<file path="config.mk">
export PLATFORM = asap7
export DESIGN_NAME = alu_seq_core
export DESIGN_NICKNAME = d
export VERILOG_FILES = /design/src/rtl/alu_seq_pkg.sv /design/src/rtl/alu_seq_muldiv.sv /design/src/rtl/alu_seq_core.sv
export SDC_FILE = /design/constraint.sdc
export NUM_CORES = 1
export LEC_CHECK = 0
export ABC_AREA = 1
export BUFFER_PORTS_ARGS = -buffer_cell BUFx2_ASAP7_75t_R
export CORE_MARGIN = 1
export CORE_UTILIZATION = 35
export CORNER = TC
export CTS_CLUSTER_SIZE = 8
export DETAILED_ROUTE_END_ITERATION = 12
export GPL_TIMING_DRIVEN = 0
export SLEW_MARGIN = 10
export SYNTH_ARGS = -nofsm -noshare
export SYNTH_HDL_FRONTEND = slang
export SYNTH_SLANG_ARGS = --single-unit
export TNS_END_PERCENT = 30
</file>
<file path="constraint.sdc">
# times in ps, capacitances in fF
create_clock -name clk -period 470 [get_ports clk]
set_input_delay 47 -clock clk [delete_from_list [all_inputs] [get_ports clk]]
set_output_delay 47 -clock clk [all_outputs]
set_load 1 [all_outputs]
</file>
<file path="src/rtl/alu_seq_pkg.sv">
// alu_seq_pkg: opcodes, FSM states and flag bit positions shared by the sequential ALU.
package alu_seq_pkg;
  typedef enum logic [2:0] {OP_ADD, OP_SUB, OP_AND, OP_OR, OP_XOR, OP_SHL, OP_MUL, OP_DIV} op_e;
  typedef enum logic [1:0] {S_IDLE, S_EXEC, S_DONE} state_e;
  localparam int FLG_ZERO  = 0;
  localparam int FLG_CARRY = 1;
  localparam int FLG_OVF   = 2;
  localparam int FLG_DIVZ  = 3;
  function automatic logic [3:0] mk_flags(input logic divz, input logic ovf, input logic carry, input logic zero);
    logic [3:0] f;
    f = '0;
    f[FLG_DIVZ]  = divz;
    f[FLG_OVF]   = ovf;
    f[FLG_CARRY] = carry;
    f[FLG_ZERO]  = zero;
    return f;
  endfunction
endpackage

</file>
<file path="src/rtl/alu_seq_muldiv.sv">
// alu_seq_muldiv: iterative unsigned shift-add multiply / restoring divide, one bit per step.
module alu_seq_muldiv #(
  parameter int WIDTH = 4
) (
  input  logic             clk,
  input  logic             rst_n,
  input  logic             start,
  input  logic             op_is_div,
  input  logic             step,
  input  logic [WIDTH-1:0] a,
  input  logic [WIDTH-1:0] b,
  output logic             done,
  output logic [WIDTH-1:0] hi,
  output logic [WIDTH-1:0] lo
);
  localparam int CNTW = $clog2(WIDTH) + 1;
  logic [CNTW-1:0]  cnt_q, cnt_d;
  logic [WIDTH-1:0] hi_q, hi_d, lo_q, lo_d, mc_q, mc_d;
  logic             div_q, div_d;
  logic [WIDTH:0]   sum, rem_sh, rem_sub;
  always_comb begin
    sum     = {1'b0, hi_q} + (lo_q[0] ? {1'b0, mc_q} : '0);
    rem_sh  = {hi_q, lo_q[WIDTH-1]};
    rem_sub = rem_sh - {1'b0, mc_q};
    cnt_d   = cnt_q;
    hi_d    = hi_q;
    lo_d    = lo_q;
    mc_d    = mc_q;
    div_d   = div_q;
    if (start) begin
      cnt_d = CNTW'(WIDTH);
      hi_d  = '0;
      lo_d  = a;
      mc_d  = b;
      div_d = op_is_div;
    end else if (step && cnt_q != '0) begin
      cnt_d = cnt_q - CNTW'(1);
      hi_d  = div_q ? (rem_sub[WIDTH] ? rem_sh[WIDTH-1:0] : rem_sub[WIDTH-1:0]) : sum[WIDTH:1];
      lo_d  = div_q ? {lo_q[WIDTH-2:0], ~rem_sub[WIDTH]} : {sum[0], lo_q[WIDTH-1:1]};
    end
  end
  // Results are taken from the next-state values so the final step and DONE share an edge.
  assign done = step && cnt_q == CNTW'(1);
  assign hi   = hi_d;
  assign lo   = lo_d;
  always_ff @(posedge clk or negedge rst_n)
    if (!rst_n) begin
      cnt_q <= '0;
      hi_q  <= '0;
      lo_q  <= '0;
      mc_q  <= '0;
      div_q <= 1'b0;
    end else begin
      cnt_q <= cnt_d;
      hi_q  <= hi_d;
      lo_q  <= lo_d;
      mc_q  <= mc_d;
      div_q <= div_d;
    end
endmodule

</file>
<file path="src/rtl/alu_seq_core.sv">
// alu_seq_core: valid/ready sequential ALU with single-cycle logic ops, iterative MUL/DIV and flags.
// Define ALU_SEQ_ACC_EN to add an accumulator selectable as operand A via acc_sel.
module alu_seq_core
  import alu_seq_pkg::*;
#(
  parameter int WIDTH = 4
) (
  input  logic               clk,
  input  logic               rst_n,
  input  logic               ena,
  input  logic               in_valid,
  output logic               in_ready,
  input  logic [2:0]         op,
  input  logic [WIDTH-1:0]   a,
  input  logic [WIDTH-1:0]   b,
  output logic               out_valid,
  input  logic               out_ready,
  output logic [2*WIDTH-1:0] result,
  output logic [3:0]         flags,
`ifdef ALU_SEQ_ACC_EN
  input  logic               acc_sel,
`endif
  output logic               busy
);
  localparam int CNTW = $clog2(WIDTH) + 1;
  state_e             state_q, state_d;
  logic [2*WIDTH-1:0] result_q, result_d, res_c;
  logic [3:0]         flags_q, flags_d;
  logic [WIDTH-1:0]   a_eff, mhi, mlo;
  logic [WIDTH:0]     sum_c, dif_c;
  logic               accept, long_op, md_done, carry_c, ovf_c, divz_c;
  op_e                op_c;
`ifdef ALU_SEQ_ACC_EN
  logic [WIDTH-1:0]   acc_q, acc_d;
  assign a_eff = acc_sel ? acc_q : a;
  assign acc_d = (ena && out_valid && out_ready) ? result_q[WIDTH-1:0] : acc_q;
  always_ff @(posedge clk or negedge rst_n)
    if (!rst_n) acc_q <= '0;
    else acc_q <= acc_d;
`else
  assign a_eff = a;
`endif
  assign op_c      = op_e'(op);
  assign in_ready  = state_q == S_IDLE && ena;
  assign accept    = in_valid && in_ready;
  assign long_op   = op_c == OP_MUL || (op_c == OP_DIV && b != '0);
  assign out_valid = state_q == S_DONE;
  assign busy      = state_q == S_EXEC;
  assign result    = result_q;
  assign flags     = flags_q;
  alu_seq_muldiv #(.WIDTH(WIDTH)) u_muldiv (
    .clk      (clk),
    .rst_n    (rst_n),
    .start    (accept && long_op),
    .op_is_div(op_c == OP_DIV),
    .step     (ena && state_q == S_EXEC),
    .a        (a_eff),
    .b        (b),
    .done     (md_done),
    .hi       (mhi),
    .lo       (mlo)
  );
  always_comb begin
    sum_c   = {1'b0, a_eff} + {1'b0, b};
    dif_c   = {1'b0, a_eff} - {1'b0, b};
    res_c   = '0;
    carry_c = 1'b0;
    ovf_c   = 1'b0;
    divz_c  = 1'b0;
    case (op_c)
      OP_ADD: begin
        res_c   = (2*WIDTH)'(sum_c);
        carry_c = sum_c[WIDTH];
        ovf_c   = a_eff[WIDTH-1] == b[WIDTH-1] && sum_c[WIDTH-1] != a_eff[WIDTH-1];
      end
      OP_SUB: begin
        res_c   = (2*WIDTH)'(dif_c[WIDTH-1:0]);
        carry_c = dif_c[WIDTH];
        ovf_c   = a_eff[WIDTH-1] != b[WIDTH-1] && dif_c[WIDTH-1] != a_eff[WIDTH-1];
      end
      OP_AND:  res_c = (2*WIDTH)'(a_eff & b);
      OP_OR:   res_c = (2*WIDTH)'(a_eff | b);
      OP_XOR:  res_c = (2*WIDTH)'(a_eff ^ b);
      OP_SHL:  res_c = {{WIDTH{1'b0}}, a_eff} << b[CNTW-1:0];
      // Only reached single-cycle when b==0: quotient saturates, remainder is the dividend.
      OP_DIV: begin
        res_c  = {a_eff, {WIDTH{1'b1}}};
        divz_c = 1'b1;
      end
      default: res_c = '0;
    endcase
  end
  always_comb begin
    state_d  = state_q;
    result_d = result_q;
    flags_d  = flags_q;
    if (ena)
      case (state_q)
        S_IDLE:
          if (accept) begin
            state_d = long_op ? S_EXEC : S_DONE;
            if (!long_op) begin
              result_d = res_c;
              flags_d  = mk_flags(divz_c, ovf_c, carry_c, res_c == '0);
            end
          end
        S_EXEC:
          if (md_done) begin
            state_d  = S_DONE;
            result_d = {mhi, mlo};
            flags_d  = mk_flags(1'b0, 1'b0, 1'b0, {mhi, mlo} == '0);
          end
        S_DONE:  state_d = out_ready ? S_IDLE : S_DONE;
        default: state_d = S_IDLE;
      endcase
  end
  always_ff @(posedge clk or negedge rst_n)
    if (!rst_n) begin
      state_q  <= S_IDLE;
      result_q <= '0;
      flags_q  <= '0;
    end else begin
      state_q  <= state_d;
      result_q <= result_d;
      flags_q  <= flags_d;
    end
endmodule

</file>
# --- After elaboration in Yosys (flattened, before gate mapping) ---
# Index checks and enable logic that the tools add are counted.
word_totals:
  ff_bits: 30
  inputBits: 16
op_classes:
  bitwise: 4
  n_eq_ne: 17
  n_reduce_logical: 20
  shifts: 1
  addsub: 5
  n_mux: 27
ops:
  columns: ["op", "count"]
  rows:
  - ["8-bit case mux with 7 select lines", 1]
  - ["4-bit two-way mux", 11]
  - ["8-bit two-way mux", 3]
  - ["8-bit logical NOT", 2]
  - ["8-bit case mux with 2 select lines", 1]
  - ["3-bit equality test (second input constant)", 4]
  - ["1-bit logical AND", 9]
  - ["2-bit two-way mux", 4]
  - ["4-bit case mux with 2 select lines", 1]
  - ["4-bit by 3-bit << shifter with 8-bit output", 1]
  - ["3-bit by 1-bit equality test with 1-bit output (second input constant)", 2]
  - ["3-bit by 2-bit equality test with 1-bit output (second input constant)", 2]
  - ["3-bit two-way mux", 2]
  - ["2-bit case mux with 3 select lines", 1]
  - ["4-bit by 4-bit adder with 5-bit output", 1]
  - ["4-bit by 5-bit adder with 5-bit output", 1]
  - ["5-bit AND reduction", 1]
  - ["4-bit by 4-bit subtractor with 5-bit output", 1]
  - ["5-bit by 4-bit subtractor with 5-bit output", 1]
  - ["4-bit bitwise AND", 1]
  - ["2-bit != test (second input constant)", 2]
  - ["4-bit OR", 1]
  - ["1-bit case mux with 2 select lines", 2]
  - ["2-bit nonzero test", 2]
  - ["15 further kinds", 17]

# --- Longest topological paths before layout ---
# Gate-level depths: netlist (run 1).
depth:
  ltp_word: 8
  mapped_depth: 15
  ltp_nobuf: 15

# --- Hierarchy ---
# From an unflattened synthesis (run 1), not the netlist that was laid out.
hier_totals:
  hier_cells: 379
  area_unflattened_um2: 44.382
modules_own_cells:
  columns: ["module", "instances", "area_per_inst_um2", "cells_each"]
  rows:
  - ["alu_seq_core", 1, 27.367, 249]
  - ["alu_seq_muldiv", 1, 17.015, 130]

# --- Worst setup path after synthesis (run 1) ---
# Ideal clock, no wire load.
synth_path:
  path_kind: "register -> register"
  startpoint: "reg u_muldiv.lo_q[3]"
  endpoint: "reg flags_q[0], in the netlist flags[0]"
  t_arrival_ps: 352.5
  setup_ps: 23.2
  path_stages_with_launch: 16
  setup_slack_ps: 94.3
  path_cell_list: "DFFASRHQNx1 INVx1 NOR2x1 FAx1 INVx1 OAI21x1 INVx1 OAI21x1 NAND2x1 NAND2x1 OAI21x1 OAI21x1 AOI21x1 NOR2x1 NAND2x1 AOI21x1"
synth_between:
  elab_chain_cells: 8
  word_cells_on_any_way: 12
  cone_classes: "add/sub (1); mux (9); bitwise (1); reduce/logical (1)"
synth_lines:
  columns: ["element", "line_no", "source"]
  rows:
  - ["start: declaration", "alu_seq_muldiv.sv:18", "logic [WIDTH-1:0] hi_q, hi_d, lo_q, lo_d, mc_q, mc_d;"]
  - ["start signal: assignment", "alu_seq_muldiv.sv:56", "lo_q <= lo_d;"]
  - ["5-bit by 4-bit subtractor with 5-bit output", "alu_seq_muldiv.sv:24", "rem_sub = rem_sh - {1'b0, mc_q};"]
  - ["4-bit two-way mux (*) (2 in a row)", "alu_seq_muldiv.sv:38", "hi_d = div_q ? (rem_sub[WIDTH] ? rem_sh[WIDTH-1:0] : rem_sub[WIDTH-1:0]) : sum[WIDTH:1];"]
  - ["4-bit two-way mux (*)", "alu_seq_muldiv.sv:36", "end else if (step && cnt_q != '0) begin"]
  - ["4-bit two-way mux (*)", "alu_seq_muldiv.sv:30", "if (start) begin"]
  - ["via mhi[0]", "alu_seq_core.sv:29", "logic [WIDTH-1:0] a_eff, mhi, mlo;"]
  - ["8-bit logical NOT (*)", "alu_seq_core.sv:111", "flags_d = mk_flags(1'b0, 1'b0, 1'b0, {mhi, mlo} == '0);"]
  - ["4-bit two-way mux (*)", "alu_seq_core.sv:108", "if (md_done) begin"]
  - ["4-bit case mux with 2 select lines (*)", "alu_seq_core.sv:98", "case (state_q)"]
  - ["end signal: assignment", "alu_seq_core.sv:125", "flags_q <= flags_d;"]
  - ["end: declaration", "alu_seq_core.sv:28", "logic [3:0] flags_q, flags_d;"]
# The timed path passes the listed nets; every way through them passes the cells marked *. The select of a mux whose other input is x is not followed.
# A chain may end at the register's enable or synchronous reset.

# --- Final worst setup path (run 1) ---
layout_path:
  startpoint: "reg u_muldiv.lo_q[3]"
  endpoint: "reg flags_q[0], in the netlist flags[0]"
layout_between:
  elab_chain_cells: 8
  word_cells_on_any_way: 12
  cone_classes: "add/sub (1); mux (9); bitwise (1); reduce/logical (1)"
layout_lines:
  columns: ["element", "line_no"]
  rows:
  - ["5-bit by 4-bit subtractor with 5-bit output", "alu_seq_muldiv.sv:24"]
  - ["4-bit two-way mux or 1-bit inverter (tied branches)", "alu_seq_muldiv.sv:38, alu_seq_muldiv.sv:39"]
  - ["4-bit two-way mux, on equally long branches", "alu_seq_muldiv.sv:38, alu_seq_muldiv.sv:39"]
  - ["4-bit two-way mux", "alu_seq_muldiv.sv:36"]
  - ["4-bit two-way mux", "alu_seq_muldiv.sv:30"]
  - ["8-bit logical NOT (*)", "alu_seq_core.sv:111"]
  - ["4-bit two-way mux (*)", "alu_seq_core.sv:108"]
  - ["4-bit case mux with 2 select lines (*)", "alu_seq_core.sv:98"]
# Mark *: on every way between the ends. The rest lies on a longest branch, timed or not. The select of a mux whose other input is x is not followed.

==> impl_metrics.toml, run 1 <==
[worst_setup_path]
worstPathRequired_ps = 506
crit_type = "reg -> reg"
cp_slowest_cell = "DFFASRHQNx1"
path_max_fanout = 4
startpoint_type = "register"
r2r-end = "flags[0]"
worstSetupStartpoint = "u_muldiv.lo_q[3]"
worst-r2r-cell-count = 15
max_stage_delay_ps = 70
reg2reg_slack_ps = 63
endpoint_kind = "register"
path_cells = "INVx1 > NOR2x1 > FAx1 > INVx1 > OAI21x1 > INVx1 > OAI21x1 > NAND2x1 > NAND2x1 > AOI21x1 > OAI21x1 > NAND2x1 > NOR2x1 > NAND2x1 > AOI21x1"
crit_arrival_ps = 443
r2r-start = "u_muldiv.lo_q[3]"
crit_top_cell = "NAND2x1"

[grt]
grt_max_degree = 31
m4_usage_pct = 1.268
top_usage_layer = "M2"
gr-usage-m3_pct = 13.45
grt_pass1_vias = 2987
grt_remaining_overflow = 0
grt.total_usage_pct = 6.309
m2_usage_pct = 14.01
grt_pass1_wl_um = 1368

[flow_run]
maxCapViolCount = 0

[route]
firstDrtPassIters = 3
antenna_violating_nets_post_route = 0
vias = 3073
wirelength_um = 826
post_drt_via_cell_ratio = 6.208
routedWlPerCell_um = 1.669
drc = 0
first_iter_violations = 41

[sta]
fmax_mhz = 2456
post-route-min-period_ps = 407.1
slew_violations = 0
hold_viol_final = 0
fin_skew_ps = 2.779
period_share_pct = 86.63
worst_pin_slew_ps = 141.3
rsz0062_at_grt = "false"
fin_setup_tns_ps = 0
relSlewSlack_pct = 55.83
finalSetupViolations = 0
holdWs_ps = 11.39

[clock_network]
cts.sinks = 30
cts_buffer_depth = 2
hold_buffers = 0
cts-buffers-inserted = 5
cts_tree = "built"
clockRootBuffer = "BUFx4"
post-cts-setup-buffer-count = 0
clkLatencyLatePin_ps = 54
path_clk_slew_ps = 19
cts-htree-levels = 2
cts_resized = 0

[final_layout]
antenna_cells = 0
seq_area_um2 = 11.37
syn_to_final_growth_pct = 15.26
nNetsFinal = 438
n_fill_cell = 646
drive_gt1_share_pct = 22.41
utilization_pct = 41.22
multi_input_area_um2 = 26.93

[placement]
dpl.hpwl_um = 695.9
port_buffers = 26
gp_congestion = 0.5340

[synth]
yosys_warnings = 1
yosys.area.top_type = "DFFASRHQNx1"
synth_cells = 352
async_reset_ff_share_pct = 100.0
synth_area_um2 = 42.34
synth.area.top_cells = "DFFASRHQNx1 (27%), NOR2x1 (8.7%), AO21x1 (6.6%)"
post-synth-top-count-cell = "INVx1"
synthFlopType = "DFFASRHQNx1"
avgSynthCellArea_um2 = 0.1203
yosysSeqAreaShare_pct = 26.86
netlist_top_cells_count = "INVx1 (60), NOR2x1 (42), AO21x1 (32)"
synth_cell_types = 35
synth_top_area_share_pct = 26.86
ys_ff_latch = 30

[power]
power.density_mw_per_mm2 = 10940
p_leak_nw = 32.53
vdd_drop_max_mv = 5.551
finalPower_mw = 0.5337

[floorplan]
die-area_um2 = 168.9
die_w_um = 13.00
ios = 31
rows = 40
die_h_um = 13.00
initial_core_util_pct = 35.76
core_area_um2 = 118.4

[hold_path]
hold_path_class = "in -> async"

[outcome]
outcome = "complete, no violations"
-- metal layers --
metal | wire (um) | part of all wire [%] | vias to the layer above
M1 | - | - | 1225
M5 | 23 | 2.8 | 0
M6 | 0 | 0 | 0
M3 | 431 | 52 | 114
M2 | 331 | 40 | 1711
M4 | 40 | 4.8 | 23
M7 | 0 | 0 | -
-- sequential cells by signal (all words and copies together) (netlist names) --
| name | count |
|---|---|
| flags | 4 |
| u_muldiv.lo_q | 4 |
| u_muldiv.div_q | 1 |
| state_q | 2 |
| u_muldiv.mc_q | 4 |
| u_muldiv.cnt_q | 3 |
| u_muldiv.hi_q | 4 |
| result | 8 |
-- cells in the final DEF (no fill, tap or decap), types with 13 or more instances in the layout --
master and count:
AND2x2 14, OAI21x1 22, NAND2x1 31, TIEHIx1 30
BUFx2 32, INVx1 60, AOI21x1 22, AO21x1 32
NOR2x1 42, OA21x2 13, DFFASRHQNx1 30
-- final cells by class --
cell class / count / area share (%)
Clock buffer: 8 / 1.972
Sequential cell: 30 / 23.30
Multi-Input combinational cell: 246 / 55.18
Inverter: 64 / 5.946
Tap cell: 80 / 4.780
Tie cell: 30 / 2.689
Buffer: 11 / 2.241
Timing Repair Buffer: 26 / 3.884
-- report_power, final --
group	switching, mW	internal, mW	total [mW]
Clock	0.0258	0.0372	0.0630
Sequential	0.0416	0.117	0.159
Combinational	0.180	0.132	0.312
Total	0.247	0.286	0.534
-- worst max path at each step --
stage	slack, ps	to	depth (start not counted)
2_1_floorplan	94	flags[0]	15
3_3_place_gp	66	flags[0]	15
3_5_place_dp	60	flags[0]	15
4_1_cts	61	flags[0]	15
5_1_grt	42	flags[0]	15
6_report	63	flags[0]	15
-- stage by stage --
| stage | area [um^2] | cells | setup WS (ps) |
|---|---|---|---|
| 6_report | 48.80 | 495 | 62.85 |
| 2_1_floorplan | 43.61 | 381 | 94.33 |
| 5_1_grt | 48.80 | 495 | 42.21 |
| 4_1_cts | 48.80 | 495 | 60.94 |
| 3_3_place_gp | 47.84 | 487 | 65.52 |
| 3_5_place_dp | 47.84 | 487 | 59.99 |
-- cell families after synthesis --
family	after synthesis	synth area share [%]
xor gates and xnor gates	5	1.894
adders and majority gates	8	3.857
other	1	0.1033
AOI/OAI and AO/OA	113	30.34
DFF	30	26.86
buffers and inverters	75	9.435
and+or+nand+nor	120	27.51
-- critical path: cells and delay by family (launching register included) --
family	cells	cell delay, ps
AOI/OAI and AO/OA	5	88
adders and majority gates	1	60
buffers and inverters	3	59
DFF	1	70
and+or+nand+nor	6	111
Note: power is estimated with default switching activity, not from simulation.
==> run 2: changes to the inputs <==
Settings changed: RECOVER_POWER set to 100.
==> run 2 against run 1 <==
  * Final cell count did not move
  * Clock power barely moved
  * Combinational power fell by 2%
  * Fmax fell by 3.1%
  * Sequential power barely moved
  * Wire length fell by 0.12%
  * Global-route usage did not move
  * Count of clock-buffer cells in the layout did not move
  * Cell area fell by 1.1%
  * Core utilization fell by 0.44 points
  * Non-clock buffer count did not move
  * Critical path depth fell by 4
  * Critical endpoint is now result[5]
  * Largest cell class unchanged
  * Largest power group unchanged
==> impl_metrics.toml, run 2 (synthesis results as in run 1) <==
[outcome]
outcome = "complete, no violations"

[final_layout]
utilization_pct = 40.78
final_cell_mix = "INVx1 (61), NOR2x1 (44), NAND2x1 (35), BUFx2 (35), AO21x1 (32)"
nNetsFinal = 438
largest_register_ffs = 8
final_common_cell = "INVx1"
antenna_cells = 0
syn_to_final_growth_pct = 14.02
drive_gt1_share_pct = 20.72

[clock_network]
path_clk_slew_ps = 18
post-cts-setup-buffer-count = 0
cts_tree = "built"
cts-htree-levels = 2
cts.sinks = 30
clockRootBuffer = "BUFx4"
cts_buffer_depth = 2
cts_resized = 0
hold_buffers = 0
clkLatencyLatePin_ps = 54
cts-buffers-inserted = 5

[route]
firstDrtPassIters = 3
vias = 3041
drc = 0
first_iter_violations = 39
post_drt_via_cell_ratio = 6.143
antenna_violating_nets_post_route = 0
wirelength_um = 825
routedWlPerCell_um = 1.667

[grt]
grt_max_degree = 31
grt_pass1_vias = 2987
grt_remaining_overflow = 0
grt_pass1_wl_um = 1368
grt.total_usage_pct = 6.309

[floorplan]
die-area_um2 = 168.9
die_w_um = 13.00
rows = 40
initial_core_util_pct = 35.76
ios = 31
core_area_um2 = 118.4
die_h_um = 13.00

[sta]
worst_pin_slew_ps = 140.4
fin_skew_ps = 2.927
fin_setup_tns_ps = 0
slew_violations = 0
finalSetupViolations = 0
period_share_pct = 89.42
fmax_mhz = 2379
hold_viol_final = 0
relSlewSlack_pct = 56.11
post-route-min-period_ps = 420.3
rsz0062_at_grt = "false"

[worst_setup_path]
reg2reg_slack_ps = 50
startpoint_type = "register"
endpoint_kind = "register"
worstPathRequired_ps = 504
crit_type = "reg -> reg"
r2r-end = "result[5]"
max_stage_delay_ps = 95
worst-r2r-cell-count = 11
worstSetupStartpoint = "state_q[0]"
path_max_fanout = 10
cp_slowest_cell = "DFFASRHQNx1"
r2r-start = "state_q[0]"
crit_arrival_ps = 454
path_cells = "INVx4 > NAND2x1 > OA21x2 > INVx1 > NOR2x1 > AND2x2 > BUFx2 > INVx1 > BUFx2 > AO21x1 > OAI22x1"

[placement]
gp_congestion = 0.5340
dpl.hpwl_um = 695.9
port_buffers = 26

[power]
p_int_mw = 0.2843
p_seq_share_pct = 29.9
p_leak_nw = 31.61
swShare_pct = 46.15
p_comb_share_pct = 58.1
clockPowerShare_pct = 11.9
vdd_drop_max_mv = 5.552
p_switching_mw = 0.2437
power.density_mw_per_mm2 = 10940

[flow_run]
maxCapViolCount = 0

[hold_path]
hold_path_class = "in -> async"
-- run 2: changes by cell type in the layout (fill, tap and decap cells not counted), moves of 2 or more --
cell     delta
NAND2x1     +4
NAND2x2     -4
BUFx2       +3
BUFx6f      -2
NOR2x1      +2
NOR2x2      -2
-- run 2: layout make-up --
| type | instances | area [um^2] |
|---|---|---|
| well taps | 80 | 2.333 |
| plain buffers | 11 | 0.9331 |
| inverters | 64 | 2.887 |
| multi-input cells | 246 | 26.58 |
| tie cells | 30 | 1.312 |
| repair buffers | 26 | 1.895 |
| fillers | 651 | 70.12 |
| flip-flops and latches | 30 | 11.37 |
| clock buffers | 8 | 0.9623 |
-- run 2: critical path: cells and delay by family, from the launching register on --
family | cells | cell delay (ps)
compound gates | 3 | 85
buf+inv | 5 | 127
simple gates | 3 | 90
flops | 1 | 95
-- run 2: metrics by stage --
stage / cell area [um^2] / instances / total power [mW] / hold slack, ps / setup WS, ps
after floorplan: 43.61 / 381 / 0.4254 / 25.84 / 94.33
after global placement: 47.84 / 487 / 0.4717 / 57.40 / 65.52
after detailed placement: 47.84 / 487 / 0.4751 / 57.23 / 59.99
after CTS: 48.80 / 495 / 0.5381 / 12.76 / 60.94
after global routing: 48.27 / 495 / 0.5530 / 12.43 / 29.79
final: 48.27 / 495 / 0.5280 / 10.17 / 49.71
-- run 2: worst max path at each step --
stage,to,cells after the start
final,result[5],11
after CTS,flags[0],15
after global routing,flags[0],13
after floorplan,flags[0],15
after global placement,flags[0],15
after detailed placement,flags[0],15
-- run 2: power by group through the flow --
stage / Clock [mW] / Sequential [mW] / Combinational (mW)
after global placement: 0 / 0.161 / 0.311
after CTS: 0.0639 / 0.159 / 0.315
final: 0.0630 / 0.158 / 0.307
after floorplan: 0 / 0.154 / 0.272
after global routing: 0.0661 / 0.161 / 0.325
after detailed placement: 0 / 0.161 / 0.314
-- run 2: metal layers --
layer	track usage (%)	part of all wire (%)	wire, um
M7	0	0	0
M6	0	0	0
M5	1.854	2.8	23
M4	1.268	5.0	41
M3	13.45	52	431
M2	14.01	40	329
==> run 3: changes to the inputs <==
Settings changed: CORE_ASPECT_RATIO set to 1.75.
==> run 3 against run 2 <==
  * Non-clock buffer count is the same
  * Sequential cell count stayed put
  * Critical path depth did not move
  * Total power rose by 0.67%
  * Largest power group unchanged
==> impl_metrics.toml, run 3 (synthesis results as in run 1) <==
[final_layout]
antenna_cells = 0
largest_register_ffs = 8
final_common_cell = "INVx1"
final_cell_mix = "INVx1 (61), NOR2x1 (44), BUFx2 (35)"
nNetsFinal = 438
drive_gt1_share_pct = 20.96
syn_to_final_growth_pct = 15.94

[sta]
post-route-min-period_ps = 421.7
fin_setup_tns_ps = 0
hold_viol_final = 0
fmax_mhz = 2372
worst_pin_slew_ps = 133.7
relSlewSlack_pct = 58.23
rsz0062_at_grt = "false"
setup_ws_ps = 48.34
period_share_pct = 89.72
slew_violations = 0
finalSetupViolations = 0
fin_skew_ps = 3.759

[power]
swShare_pct = 46.49
p_leak_nw = 31.67
vdd_drop_max_mv = 2.214
p_int_mw = 0.2844
finalPower_mw = 0.5316
p_seq_share_pct = 29.7
power.density_mw_per_mm2 = 10830
clockPowerShare_pct = 12.0
p_switching_mw = 0.2471
p_comb_share_pct = 58.3

[placement]
port_buffers = 26
gp_congestion = 0.5637
pre_cts_slack_ps = 56.33
dpl.hpwl_um = 782.3

[clock_network]
path_clk_slew_ps = 20
cts_tree = "built"
post-cts-setup-buffer-count = 0
clkLatencyLatePin_ps = 54
cts_resized = 0
cts_buffer_depth = 2
cts-htree-levels = 2
clockRootBuffer = "BUFx4"
cts-buffers-inserted = 5
hold_buffers = 0
cts.sinks = 30

[hold_path]
hold_path_class = "in -> async"

[grt]
grt.total_usage_pct = 6.672
grt_pass1_wl_um = 1454
grt_pass1_vias = 3000
grt_remaining_overflow = 0
grt_max_degree = 31

[floorplan]
rows = 53
ios = 31
die-area_um2 = 170.7
die_w_um = 10.31
core_area_um2 = 118.2
die_h_um = 16.55
initial_core_util_pct = 35.81

[worst_setup_path]
r2r-end = "result[6]"
path_max_fanout = 10
worst-r2r-cell-count = 11
crit_type = "reg -> reg"
r2r-start = "state_q[0]"
worstPathRequired_ps = 505
crit_arrival_ps = 456
startpoint_type = "register"
worstSetupStartpoint = "state_q[0]"
reg2reg_slack_ps = 48
endpoint_kind = "register"

[outcome]
outcome = "complete, no violations"

[route]
drc = 0
vias = 3039
post_drt_via_cell_ratio = 5.833
m2_length_um = 262
wirelength_um = 895
first_iter_violations = 46
routedWlPerCell_um = 1.718
wl_m3_um = 558
antenna_violating_nets_post_route = 0
dr_wl_m4_um = 28
firstDrtPassIters = 3

[flow_run]
maxCapViolCount = 0
[run 3: area by class of cell]
| cell class | count | area [um^2] |
|---|---|---|
| clock buffer | 8 | 0.9623 |
| fill | 659 | 69.14 |
| buffer | 11 | 0.9331 |
| timing repair buffer | 26 | 1.895 |
| sequential | 30 | 11.37 |
| multi-input combinational | 246 | 26.64 |
| tap | 106 | 3.091 |
| inverter | 64 | 2.887 |
| tie | 30 | 1.312 |
[run 3: power groups by stage]
stage	Sequential [mW]	Combinational [mW]	Clock [mW]
floorplan	0.154	0.272	0
global placement	0.161	0.312	0
detailed placement	0.161	0.315	0
CTS	0.159	0.316	0.0641
global route	0.161	0.328	0.0668
finish	0.158	0.310	0.0636
[run 3: worst max path at each step]
stage          cells past startpoint        end  slack, ps
6_report                          11  result[6]         48
5_1_grt                           11  result[6]         30
4_1_cts                           15   flags[0]         59
3_5_place_dp                      15   flags[0]         56
3_3_place_gp                      15   flags[0]         60
2_1_floorplan                     15   flags[0]         94
[run 3: per-stage QoR]
stage | cell area (um^2) | instances | utilization (%) | hold WS [ps]
final | 49.09 | 521 | 41.52 | 7.974
after global routing | 49.09 | 521 | 41.52 | 10.11
after CTS | 49.56 | 521 | 41.92 | 9.441
after detailed placement | 48.60 | 513 | 41.10 | 58.71
after global placement | 48.60 | 513 | 41.10 | 58.30
after floorplan | 43.61 | 381 | - | 25.84
[run 3: layer usage]
layer	global-route usage [%]	part of all wire [%]	up-vias
M7	0	0	-
M6	0	0	0
M5	2.983	5.1	0
M4	0.7903	3.1	33
M3	17.22	62	104
M2	10.60	29	1677
M1	-	-	1225
[run 3: critical path, stage by stage, from the launching register on]
cell and delay, ps:
DFFASRHQNx1 97, INVx4 20, NAND2x1 48, OA21x2 39
INVx1 11, NOR2x1 17, AND2x2 23, BUFx2 38
INVx1 23, BUFx2 35, AO21x1 31, OAI22x1 15
